==> config.mk <==
export PLATFORM = asap7
export DESIGN_NAME = ntt_stream_core
export DESIGN_NICKNAME = d
export VERILOG_FILES = /design/src/rtl/ntt_stream_core.sv
export SDC_FILE = /design/constraint.sdc
export NUM_CORES = 2
export LEC_CHECK = 0
export BUFFER_PORTS_ARGS = -buffer_cell BUFx2_ASAP7_75t_R
export CELL_PAD_IN_SITES_DETAIL_PLACEMENT = 2
export CELL_PAD_IN_SITES_GLOBAL_PLACEMENT = 2
export CORE_AREA = 1 1 53.3 53.5
export CORNER = TC
export CTS_CLUSTER_SIZE = 14
export DETAILED_ROUTE_END_ITERATION = 8
export DIE_AREA = 0 0 54.3 54.5
export PLACE_DENSITY_LB_ADDON = 0.1
export SLEW_MARGIN = 5
export SYNTH_ARGS = -nofsm -noshare
export SYNTH_HDL_FRONTEND = slang
export SYNTH_SLANG_ARGS = --single-unit
==> constraint.sdc <==
# times in ps, capacitances in fF
create_clock -name clk -period 910 [get_ports clk]
set_input_delay 91 -clock clk [delete_from_list [all_inputs] [get_ports clk]]
set_output_delay 91 -clock clk [all_outputs]
set_load 2 [all_outputs]
==> src/rtl/ntt_stream_core.sv <==
// ntt_stream_core
//   Walks a vector of cfg_len words: reads each word at src + i*STRIDE, applies
//   an element op (COPY, ADD mod Q, SUB mod Q, XOR with operand B) and writes
//   the result to dst + i*STRIDE through a req/gnt/valid memory port.
//   A read that sees no mem_valid for TIMEOUT cycles aborts the task with err.
// Ports
//   clk, rst          clock, synchronous active-high reset
//   start, cfg_*      task request (taken only while ready) and its configuration
//   ready             idle, able to accept start
//   done              one-cycle pulse at task end (normal or aborted)
//   err               last task aborted on read timeout; cleared by the next accepted start
//   mem_req/we/addr/wdata, mem_gnt, mem_valid, mem_rdata   memory port
//   op_count          tasks completed since reset
//   word_count        words written in the current/last task
module ntt_stream_core #(
  parameter int CORE_ID = 0,
  parameter int DATA_W  = 64,
  parameter int ADDR_W  = 64,
  parameter int LEN_W   = 16,
  parameter int STRIDE  = 8,
  parameter int TIMEOUT = 255
) (
  input  logic              clk,
  input  logic              rst,
  input  logic              start,
  input  logic [ADDR_W-1:0] cfg_src,
  input  logic [ADDR_W-1:0] cfg_dst,
  input  logic [LEN_W-1:0]  cfg_len,
  input  logic [1:0]        cfg_mode,
  input  logic [DATA_W-1:0] cfg_operand,
  input  logic [DATA_W-1:0] cfg_modulus,
  output logic              ready,
  output logic              done,
  output logic              err,
  output logic              mem_req,
  output logic              mem_we,
  output logic [ADDR_W-1:0] mem_addr,
  output logic [DATA_W-1:0] mem_wdata,
  input  logic              mem_gnt,
  input  logic              mem_valid,
  input  logic [DATA_W-1:0] mem_rdata,
  output logic [63:0]       op_count,
  output logic [LEN_W-1:0]  word_count
);

  // CORE_ID is only a tag for debug messages in simulation models.
  localparam int unused_core_id = CORE_ID;

  // tmo counts 0..TIMEOUT-1; reaching the last value without data aborts.
  localparam int                TMO_W      = (TIMEOUT < 2) ? 1 : $clog2(TIMEOUT);
  localparam logic [TMO_W-1:0]  TMO_LAST   = TMO_W'(TIMEOUT - 1);
  localparam logic [ADDR_W-1:0] STRIDE_INC = ADDR_W'(STRIDE);

  typedef enum logic [2:0] {IDLE, RD_REQ, RD_DATA, COMPUTE, WR_REQ, ISSUE_RD} state_t;

  state_t            state_reg, state_next;
  logic              ready_reg, ready_next;
  logic              done_reg, done_next;
  logic              err_reg, err_next;
  logic              req_reg, req_next;
  logic              we_reg, we_next;
  logic [ADDR_W-1:0] addr_reg, addr_next;
  logic [DATA_W-1:0] wdata_reg, wdata_next;
  logic [63:0]       op_count_reg, op_count_next;
  logic [LEN_W-1:0]  word_count_reg, word_count_next;
  logic [LEN_W-1:0]  idx_reg, idx_next;
  // Running i*STRIDE, so no multiplier is needed for the address.
  logic [ADDR_W-1:0] offset_reg, offset_next;
  logic [TMO_W-1:0]  tmo_reg, tmo_next;
  logic [ADDR_W-1:0] src_reg, src_next;
  logic [ADDR_W-1:0] dst_reg, dst_next;
  logic [LEN_W-1:0]  len_reg, len_next;
  logic [1:0]        mode_reg, mode_next;
  logic [DATA_W-1:0] operand_reg, operand_next;
  logic [DATA_W-1:0] modulus_reg, modulus_next;
  logic [DATA_W-1:0] a_reg, a_next;

  // Element op on the captured word A.
  logic [DATA_W:0]   sum;
  logic [DATA_W-1:0] diff;
  logic [DATA_W-1:0] op_result;

  always_comb begin
    sum = {1'b0, a_reg} + {1'b0, operand_reg};
    if ((modulus_reg != '0) && (sum >= {1'b0, modulus_reg})) begin
      sum = sum - {1'b0, modulus_reg};
    end
    diff = a_reg - operand_reg;
    // With Q=0 this adds nothing, leaving the natural 2^DATA_W wrap.
    if (a_reg < operand_reg) begin
      diff = diff + modulus_reg;
    end
    case (mode_reg)
      2'd0:    op_result = a_reg;
      2'd1:    op_result = sum[DATA_W-1:0];
      2'd2:    op_result = diff;
      default: op_result = a_reg ^ operand_reg;
    endcase
  end

  always_comb begin
    state_next      = state_reg;
    ready_next      = ready_reg;
    done_next       = 1'b0;
    err_next        = err_reg;
    req_next        = req_reg;
    we_next         = we_reg;
    addr_next       = addr_reg;
    wdata_next      = wdata_reg;
    op_count_next   = op_count_reg;
    word_count_next = word_count_reg;
    idx_next        = idx_reg;
    offset_next     = offset_reg;
    tmo_next        = tmo_reg;
    src_next        = src_reg;
    dst_next        = dst_reg;
    len_next        = len_reg;
    mode_next       = mode_reg;
    operand_next    = operand_reg;
    modulus_next    = modulus_reg;
    a_next          = a_reg;

    case (state_reg)
      IDLE: begin
        if (start) begin
          src_next        = cfg_src;
          dst_next        = cfg_dst;
          len_next        = cfg_len;
          mode_next       = cfg_mode;
          operand_next    = cfg_operand;
          modulus_next    = cfg_modulus;
          err_next        = 1'b0;
          word_count_next = '0;
          idx_next        = '0;
          offset_next     = '0;
          if (cfg_len == '0) begin
            // Empty task: completes immediately without touching memory.
            done_next     = 1'b1;
            op_count_next = op_count_reg + 64'd1;
          end else begin
            ready_next = 1'b0;
            req_next   = 1'b1;
            we_next    = 1'b0;
            addr_next  = cfg_src;
            state_next = RD_REQ;
          end
        end
      end
      RD_REQ: begin
        if (mem_gnt) begin
          req_next   = 1'b0;
          tmo_next   = '0;
          state_next = RD_DATA;
        end
      end
      RD_DATA: begin
        if (mem_valid) begin
          a_next     = mem_rdata;
          state_next = COMPUTE;
        end else if (tmo_reg == TMO_LAST) begin
          err_next      = 1'b1;
          done_next     = 1'b1;
          ready_next    = 1'b1;
          op_count_next = op_count_reg + 64'd1;
          state_next    = IDLE;
        end else begin
          tmo_next = tmo_reg + 1'b1;
        end
      end
      COMPUTE: begin
        wdata_next = op_result;
        req_next   = 1'b1;
        we_next    = 1'b1;
        addr_next  = dst_reg + offset_reg;
        state_next = WR_REQ;
      end
      WR_REQ: begin
        if (mem_gnt) begin
          req_next        = 1'b0;
          word_count_next = word_count_reg + 1'b1;
          if (idx_reg == len_reg - 1'b1) begin
            done_next     = 1'b1;
            ready_next    = 1'b1;
            op_count_next = op_count_reg + 64'd1;
            state_next    = IDLE;
          end else begin
            idx_next    = idx_reg + 1'b1;
            offset_next = offset_reg + STRIDE_INC;
            state_next  = ISSUE_RD;
          end
        end
      end
      ISSUE_RD: begin
        // Separate state keeps mem_req low for a cycle between requests.
        req_next   = 1'b1;
        we_next    = 1'b0;
        addr_next  = src_reg + offset_reg;
        state_next = RD_REQ;
      end
      default: state_next = IDLE;
    endcase
  end

  always_ff @(posedge clk) begin
    if (rst) begin
      state_reg      <= IDLE;
      ready_reg      <= 1'b1;
      done_reg       <= 1'b0;
      err_reg        <= 1'b0;
      req_reg        <= 1'b0;
      we_reg         <= 1'b0;
      addr_reg       <= '0;
      wdata_reg      <= '0;
      op_count_reg   <= '0;
      word_count_reg <= '0;
      idx_reg        <= '0;
      offset_reg     <= '0;
      tmo_reg        <= '0;
      src_reg        <= '0;
      dst_reg        <= '0;
      len_reg        <= '0;
      mode_reg       <= '0;
      operand_reg    <= '0;
      modulus_reg    <= '0;
      a_reg          <= '0;
    end else begin
      state_reg      <= state_next;
      ready_reg      <= ready_next;
      done_reg       <= done_next;
      err_reg        <= err_next;
      req_reg        <= req_next;
      we_reg         <= we_next;
      addr_reg       <= addr_next;
      wdata_reg      <= wdata_next;
      op_count_reg   <= op_count_next;
      word_count_reg <= word_count_next;
      idx_reg        <= idx_next;
      offset_reg     <= offset_next;
      tmo_reg        <= tmo_next;
      src_reg        <= src_next;
      dst_reg        <= dst_next;
      len_reg        <= len_next;
      mode_reg       <= mode_next;
      operand_reg    <= operand_next;
      modulus_reg    <= modulus_next;
      a_reg          <= a_next;
    end
  end

  assign ready      = ready_reg;
  assign done       = done_reg;
  assign err        = err_reg;
  assign mem_req    = req_reg;
  assign mem_we     = we_reg;
  assign mem_addr   = addr_reg;
  assign mem_wdata  = wdata_reg;
  assign op_count   = op_count_reg;
  assign word_count = word_count_reg;

endmodule

==> asap7_excerpts/config.mk <==
# Excerpt of asap7/config.mk
# A value set with ?= is a default, which the design's own settings replace.
export DONT_USE_CELLS          = *x1p*_ASAP7* *xp*_ASAP7*
export DONT_USE_CELLS          += SDF* ICG*
export PLACE_DENSITY ?= 0.60
export MIN_ROUTING_LAYER       ?= M2
export MIN_CLK_ROUTING_LAYER   ?= M4
export MAX_ROUTING_LAYER       ?= M7
==> asap7_excerpts/tech.lef <==
# Excerpt of asap7/lef/asap7_tech_1x_201209.lef
LAYER M2
  TYPE ROUTING ;
  DIRECTION HORIZONTAL ;
  WIDTH 0.018 ;
  PITCH 0.045 0.036 ;
END M2
LAYER M3
  TYPE ROUTING ;
  DIRECTION VERTICAL ;
  PITCH 0.036 ;
  WIDTH 0.018 ;
END M3
LAYER M4
  TYPE ROUTING ;
  DIRECTION HORIZONTAL ;
  PITCH 0.048 ;
  WIDTH 0.024 ;
END M4
LAYER M5
  TYPE ROUTING ;
  DIRECTION VERTICAL ;
  PITCH 0.048 ;
  WIDTH 0.024 ;
END M5
LAYER M6
  TYPE ROUTING ;
  DIRECTION HORIZONTAL ;
  PITCH 0.064 ;
  WIDTH 0.032 ;
END M6
LAYER M7
  TYPE ROUTING ;
  DIRECTION VERTICAL ;
  PITCH 0.064 ;
  WIDTH 0.032 ;
  TYPE ROUTING ;
  DIRECTION VERTICAL ;
END M7
# Excerpt of asap7/lef/asap7sc7p5t_28_R_1x_220121a.lef
SITE asap7sc7p5t
  CLASS CORE ;
  SIZE 0.054 BY 0.270 ;
END asap7sc7p5t
==> asap7_excerpts/setRC.tcl <==
# Excerpt of asap7/setRC.tcl
# Resistance in kohm and capacitance in fF, per um of wire. Final timing uses extracted values instead.
set_layer_rc -layer M2 -resistance 4.62311E-02 -capacitance 1.84542E-01
set_layer_rc -layer M3 -resistance 3.63251E-02 -capacitance 1.53955E-01
set_layer_rc -layer M4 -resistance 2.03083E-02 -capacitance 1.89434E-01
set_layer_rc -layer M5 -resistance 1.93005E-02 -capacitance 1.71593E-01
set_layer_rc -layer M6 -resistance 1.18619E-02 -capacitance 1.76146E-01
set_layer_rc -layer M7 -resistance 1.25311E-02 -capacitance 1.47030E-01
set_wire_rc -signal -resistance 3.23151E-02 -capacitance 1.73323E-01
set_wire_rc -clock -resistance 5.13971E-02 -capacitance 1.44549E-01
==> asap7_excerpts/cells.lib <==
/* An excerpt, not the whole library; the values are those that the flow read. It holds, for a
   selection of cell families, the type with the most instances after synthesis. Some cells of the
   worst setup path after layout are included. Delay tables are given for some arcs of that path,
   cut to the rows and columns near its slews and loads. Units and nominal conditions, the same in
   each file, are given once. Other cells, attributes and tables are omitted. */
/* asap7/lib/NLDM/asap7sc7p5t_AO_RVT_TT_nldm_211120.lib.gz */
library (asap7sc7p5t_AO_RVT_TT_nldm_211120) {
  delay_model : table_lookup;
  capacitive_load_unit (1,ff);
  leakage_power_unit : "1pW";
  time_unit : "1ps";
  voltage_unit : "1V";
  nom_temperature : 25;
  nom_voltage : 0.7;
  operating_conditions (PVT_0P7V_25C) {
    process : 1;
    temperature : 25;
    voltage : 0.7;
  }
  lu_table_template (delay_template_7x7_x1) {
    variable_1 : input_net_transition;
    variable_2 : total_output_net_capacitance;
  }
  cell (AO21x2_ASAP7_75t_R) {
    area : 0.10206;
    pin (Y) {
      direction : output;
      function : "(A1 * A2) + (B)";
      max_capacitance : 92.16;
      timing () {
        related_pin : "A2";
        timing_sense : positive_unate;
        timing_type : combinational;
        cell_rise (delay_template_7x7_x1) {
          index_1 ("10, 20, 40");
          index_2 ("2.88, 5.76");
          values ( \
            "25.5125, 31.8689", \
            "28.5894, 34.9262", \
            "33.9394, 40.3208" \
          );
        }
      }
    }
    pin (A1) {
      direction : input;
      capacitance : 0.556339;
    }
    pin (A2) {
      direction : input;
      capacitance : 0.5718;
    }
    pin (B) {
      direction : input;
      capacitance : 0.572446;
    }
  }
}
/* asap7/lib/NLDM/asap7sc7p5t_OA_RVT_TT_nldm_211120.lib.gz */
library (asap7sc7p5t_OA_RVT_TT_nldm_211120) {
  lu_table_template (delay_template_7x7_x1) {
    variable_1 : input_net_transition;
    variable_2 : total_output_net_capacitance;
  }
  cell (OA211x2_ASAP7_75t_R) {
    area : 0.11664;
    leakage_power () {
      value : 158.446;
    }
    pin (Y) {
      direction : output;
      function : "(A1 * B * C) + (A2 * B * C)";
      max_capacitance : 92.16;
    }
    pin (A1) {
      direction : input;
      capacitance : 0.488092;
    }
    pin (A2) {
      direction : input;
      capacitance : 0.516908;
    }
    pin (B) {
      direction : input;
      capacitance : 0.393812;
    }
    pin (C) {
      direction : input;
      capacitance : 0.404454;
    }
  }
  cell (OA21x2_ASAP7_75t_R) {
    area : 0.10206;
    pin (Y) {
      direction : output;
      function : "(A1 * B) + (A2 * B)";
      max_capacitance : 92.16;
      timing () {
        related_pin : "A1";
        timing_sense : positive_unate;
        timing_type : combinational;
        cell_fall (delay_template_7x7_x1) {
          index_1 ("20, 40");
          index_2 ("2.88, 5.76");
          values ( \
            "31.1131, 36.8611", \
            "35.7356, 41.5246" \
          );
        }
      }
    }
    pin (A1) {
      direction : input;
      capacitance : 0.554684;
    }
    pin (A2) {
      direction : input;
      capacitance : 0.584891;
    }
    pin (B) {
      direction : input;
      capacitance : 0.572654;
    }
  }
}
/* asap7/lib/NLDM/asap7sc7p5t_SEQ_RVT_TT_nldm_220123.lib */
library (asap7sc7p5t_SEQ_RVT_TT_nldm_220123) {
  cell (DFFHQNx1_ASAP7_75t_R) {
    area : 0.2916;
    leakage_power () {
      value : 229.737;
    }
    pin (QN) {
      direction : output;
      function : "IQN";
      max_capacitance : 46.08;
    }
    pin (CLK) {
      direction : input;
      capacitance : 0.474736;
    }
    pin (D) {
      direction : input;
      capacitance : 0.558822;
    }
    ff (IQN,IQNN) {
      clocked_on : "CLK";
      next_state : "!D";
    }
  }
}
/* asap7/lib/NLDM/asap7sc7p5t_SIMPLE_RVT_TT_nldm_211120.lib.gz */
library (asap7sc7p5t_SIMPLE_RVT_TT_nldm_211120) {
  lu_table_template (delay_template_7x7_x1) {
    variable_1 : input_net_transition;
    variable_2 : total_output_net_capacitance;
  }
  cell (AND4x1_ASAP7_75t_R) {
    area : 0.10206;
    pin (Y) {
      direction : output;
      function : "(A * B * C * D)";
      max_capacitance : 46.08;
      timing () {
        related_pin : "D";
        timing_sense : positive_unate;
        timing_type : combinational;
        cell_rise (delay_template_7x7_x1) {
          index_1 ("10, 20, 40, 80");
          index_2 ("0.72, 1.44, 2.88, 5.76");
          values ( \
            "30.4969, 34.6569, 41.6379, 53.9234", \
            "32.0554, 36.2086, 43.1849, 55.4628", \
            "34.6562, 38.8643, 45.865, 58.1706", \
            "38.5655, 42.8539, 50.0161, 62.5208" \
          );
        }
      }
    }
    pin (A) {
      direction : input;
      capacitance : 0.59462;
    }
    pin (B) {
      direction : input;
      capacitance : 0.552521;
    }
    pin (C) {
      direction : input;
      capacitance : 0.549304;
    }
    pin (D) {
      direction : input;
      capacitance : 0.567779;
    }
  }
  cell (NAND2x1_ASAP7_75t_R) {
    area : 0.08748;
    leakage_power () {
      value : 91.2355;
    }
    pin (Y) {
      direction : output;
      function : "(!A) + (!B)";
      max_capacitance : 46.08;
    }
    pin (A) {
      direction : input;
      capacitance : 0.990183;
    }
    pin (B) {
      direction : input;
      capacitance : 0.990331;
    }
  }
  cell (OR4x1_ASAP7_75t_R) {
    area : 0.10206;
    pin (Y) {
      direction : output;
      function : "(A) + (B) + (C) + (D)";
      max_capacitance : 46.08;
      timing () {
        related_pin : "B";
        timing_sense : positive_unate;
        timing_type : combinational;
        cell_fall (delay_template_7x7_x1) {
          index_1 ("5, 10, 20, 40");
          index_2 ("0.72, 1.44");
          values ( \
            "34.338, 38.4063", \
            "35.3552, 39.434", \
            "37.5363, 41.6042", \
            "42.1769, 46.2311" \
          );
        }
      }
    }
    pin (A) {
      direction : input;
      capacitance : 0.596175;
    }
    pin (B) {
      direction : input;
      capacitance : 0.551855;
    }
    pin (C) {
      direction : input;
      capacitance : 0.547777;
    }
    pin (D) {
      direction : input;
      capacitance : 0.567232;
    }
  }
  cell (XNOR2x2_ASAP7_75t_R) {
    area : 0.16038;
    leakage_power () {
      value : 236.537;
    }
    pin (Y) {
      direction : output;
      function : "(A * B) + (!A * !B)";
      max_capacitance : 92.16;
    }
    pin (A) {
      direction : input;
      capacitance : 0.972655;
    }
    pin (B) {
      direction : input;
      capacitance : 0.940348;
    }
  }
}
# --- Cells and area after synthesis, for the excerpt's cell types ---
synth_cell_usage:
  columns: ["lib_cell", "count", "total_area_um2"]
  rows:
  - ["DFFHQNx1", 639, 186.332]
  - ["NAND2x1", 607, 53.100]
  - ["OA211x2", 590, 68.818]
  - ["XNOR2x2", 520, 83.398]
  - ["OA21x2", 338, 34.496]
  - ["OR4x1", 157, 16.023]
  - ["AND4x1", 110, 11.227]
  - ["AO21x2", 2, 0.204]
  - ["types not in the excerpt (35)", 3998, 390.161]
  - ["all cells", 6961, 843.759]

# --- Worst setup path after layout, arc by arc ---
# Extracted parasitics: loads include the wires, and delays are computed at the effective capacitance, not at the whole load.
layout_path_start:
  path_type: "reg2reg"
  launch_clk_at_ps: 109.0
layout_arcs:
  columns: ["lib_cell", "pins", "edges", "wire_delay_in_ps", "in_slew_ps", "fanout", "output_load_fF", "cell_delay_ps"]
  rows:
  - ["DFFHQNx1", "CLK -> QN", "rise -> fall", 0.0, 13.6, 9, 7.16, 78.8]
  - ["XOR2x2", "B -> Y", "fall -> rise", 1.1, 64.8, 9, 8.29, 63.7]
  - ["AND4x1", "C -> Y", "rise -> rise", 1.2, 44.8, 4, 3.76, 50.7]
  - ["AND4x1", "D -> Y", "rise -> rise", 0.1, 42.3, 1, 1.25, 37.9]
  - ["AOI211x1", "A2 -> Y", "rise -> fall", 0.1, 20.1, 1, 0.71, 19.4]
  - ["BUFx3", "A -> Y", "fall -> fall", 0.0, 24.3, 7, 10.57, 30.2]
  - ["AOI21x1", "A2 -> Y", "fall -> rise", 9.6, 43.4, 3, 4.91, 36.2]
  - ["OA211x2", "A1 -> Y", "rise -> rise", 0.2, 56.3, 5, 6.08, 51.0]
  - ["XNOR2x2", "B -> Y", "rise -> rise", 1.3, 36.0, 4, 4.30, 38.6]
  - ["AND4x1", "D -> Y", "rise -> rise", 0.5, 26.4, 2, 2.20, 40.6]
  - ["AND3x1", "B -> Y", "rise -> rise", 0.4, 28.1, 1, 0.78, 28.2]
  - ["AO221x1", "B1 -> Y", "rise -> rise", 0.1, 13.4, 2, 3.94, 39.5]
  - ["AOI21x1", "A1 -> Y", "rise -> fall", 1.3, 42.4, 3, 3.53, 27.4]
  - ["OA21x2", "A1 -> Y", "fall -> fall", 0.6, 33.8, 2, 3.57, 35.3]
  - ["OAI21x1", "A1 -> Y", "fall -> rise", 0.9, 19.8, 3, 3.03, 24.1]
  - ["AO21x1", "A1 -> Y", "rise -> rise", 0.4, 34.7, 2, 2.05, 28.1]
  - ["AO21x2", "A2 -> Y", "rise -> rise", 0.3, 23.1, 4, 4.00, 31.7]
  - ["BUFx6f", "A -> Y", "rise -> rise", 0.2, 23.5, 8, 11.94, 24.2]
  - ["BUFx6f", "A -> Y", "rise -> rise", 8.8, 35.8, 18, 21.30, 27.4]
  - ["NAND2x1", "A -> Y", "rise -> fall", 19.2, 70.4, 1, 0.65, 15.1]
  - ["OA211x2", "B -> Y", "fall -> fall", 0.1, 14.6, 1, 0.58, 36.0]
  - ["OR4x1", "B -> Y", "fall -> fall", 0.0, 15.8, 1, 0.67, 36.3]
  - ["OA211x2", "B -> Y", "fall -> fall", 0.1, 16.7, 1, 0.60, 36.7]
layout_capture:
  arrival_ps: 993.0
  required_time_ps: 1005.4
  setup_slack_ps: 12.4

==> impl_metrics.toml <==
[place]
io_buffers = 555
hpwl_um = 26000
dpl_cell_area_sq_um = 880
routabilityCongestion = 0.624

[setup_path]
crit_type = "flip-flop to flip-flop"
cp.required_ps = 1005
crit_path_start_kind = "flip-flop"
worstPathArrival_ps = 993
crit_fanout = 18
cp-end-kind = "flip-flop"

[global_route]
m3_usage_pct = 25.8
grt_max_degree = 141
grt_pass1_wl_um = 45300
m4_usage_pct = 3.24
grt.m2_usage_pct = 30.9
grt-busiest-layer = "M2"
grtUsageTotal_pct = 12.8
grt_pass1_vias = 64500
grt_overflow = 0

[sta]
fin_crit_sh_pct = 98.6
hold_viol_final = 0
drv_slew = 0
setup_viol = 0
worstMarginPinSlew_ps = 294
whs_ps = 14.4
relSlewSlack_pct = 8.17
post-route-min-period_ps = 898
fmax_mhz = 1110
rsz0062_at_grt = "no"
skew_ps = 16.8

[power_and_ir_drop]
leakage_nw = 868
p_per_area_nw_per_um2 = 6340
peakVddDrop_v = 0.00199

[clocking]
clock-sinks = 639
insertion_delay_ps = 109
numCtsBuffers = 53
root_buffer = "BUFx16f"
clk_pin_slew_ps = 15
cts_buffer_depth = 3
htree_levels = 2
cts_tree = "done"

[floorplan]
dieArea_sq_um = 2960
die_w_um = 54.3
pin_count = 556
core_sq_um = 2740
num_rows = 194
dieHeight_um = 54.5
initial_core_util_pct = 30.8

[logic_synthesis]
ys_async_sr_fraction_pct = 0
syn-num-nets = 7310
yosys_warnings = 1
synth.distinct_cells = 43
yosysSeqAreaShare_pct = 22.1
ys_ff_latch = 639
postSynthAreaPerCell_sq_um = 0.121
syn_area_sq_um = 844
synth_ff_type = "DFFHQNx1"
syn-instance-count = 6961

[route]
m2_length_um = 14300
first_pass_iters = 6
drt-vias-per-instance = 8.86
wl_per_cell_um = 4.14
m3_length_um = 15600
detail-route-antenna-nets = 0
drc = 0
first_iter_violations = 1472
vias = 70900
wl_m4_um = 2330
routed_wl_um = 33100

[job]
cap_viol_max_count = 0

[min_path]
min_path_type = "input pin to flip-flop"

[cells_and_area]
final_layout_size_suffix_gt1_share_pct = 50.4
final_cell_mix = "722 x BUFx2, 637 x DFFHQNx1, 607 x NAND2x1"
final_common_cell = "BUFx2"
area_delta_synth_final_pct = 8.95
stdcell_area_sq_um = 919
n_fill_cell = 15700
layout.nets = 7758
antenna_cells = 0
post-route-util_pct = 33.6

[run_status]
run_status = "finished clean"
## synth_stat cells, drive strengths merged, types with 157 or more instances
library cell / count / area share [%]
AND3: 238 / 2.5
OR4: 157 / 1.9
INV: 474 / 2.5
XNOR2: 520 / 9.9
OA21: 338 / 4.1
XOR2: 217 / 4.1
DFFHQN: 639 / 22
MAJ: 194 / 3.0
BUF: 438 / 3.8
OA211: 590 / 8.2
AND2: 500 / 5.2
OR2: 352 / 3.6
AO21: 442 / 4.6
NAND2: 607 / 6.3
OR3: 272 / 2.8
## metal layers
layer | vias up | share of wire [%]
M1 | 25500 | -
M2 | 41700 | 43
M3 | 3213 | 47
M4 | 557 | 7.0
M5 | 4 | 2.7
M6 | 0 | 0
M7 | - | 0
## logic make-up (layout without fill, tap and decap cells)
kind of cell	Yosys count	after routing	share of synthesized area, %
simple gates	2502	2502	27.1
compound gates	1971	1971	27.4
buf+inv	912	1377	6.24
xor+xnor	737	737	14.0
flops	639	639	22.1
fa+ha+maj	200	200	3.16
## final timing paths
path,cells past startpoint,slack [ps],startpoint,to
setup reg to reg,22,12,operand_reg[11],mem_wdata[21]
setup / recovery,22,12,operand_reg[11],mem_wdata[21]
hold reg to reg,1,59,mem_addr[50],mem_addr[50]
hold / removal,2,14,cfg_operand[32],operand_reg[32]
## area by class of cell
class	count	area [sq um]	share of cell area, %
Multi-Input combinational cell	5410	605	65.8
Clock inverter	4	1.37	0.149
Timing Repair Buffer	831	64.3	7.00
Clock buffer	68	24.6	2.68
Tap cell	584	17.0	1.85
Inverter	474	20.8	2.26
Sequential cell	639	186	20.3
## report_power, final
group | internal, mW | switching [mW]
clock network | 0.610 | 0.366
registers | 1.01 | 0.146
logic | 1.81 | 1.88
## through the flow
stage               total power [mW]  cells  setup slack (ps)  setup TNS [ps]
global route                    6.01   8010              1.65               0
global placement                4.82   7769             -12.0           -84.3
finish                          5.83   8010              12.4               0
detailed placement              4.82   7769             -24.1            -301
floorplan                       4.20   6961              59.2               0
CTS                             5.82   8004              13.6               0
## critical path, cell delays in order (launching register included)
cell and delay, ps:
DFFHQNx1 79, XOR2x2 64, AND4x1 51, AND4x1 38, AOI211x1 19, BUFx3 30, AOI21x1 36, OA211x2 51
XNOR2x2 39, AND4x1 41, AND3x1 28, AO221x1 40, AOI21x1 27, OA21x2 35, OAI21x1 24, AO21x1 28
AO21x2 32, BUFx6f 24, BUFx6f 27, NAND2x1 15, OA211x2 36, OR4x1 36, OA211x2 37
## repair_timing
item	4_1_cts	5_1_grt
hold endpoints to repair	162	0
setup buffers	2	5
pin swaps	1	3
resized for setup	0	2
endpoints found under the setup margin	37	8
hold buffers	161	0
No activity file was read; power rests on OpenSTA's default activity.
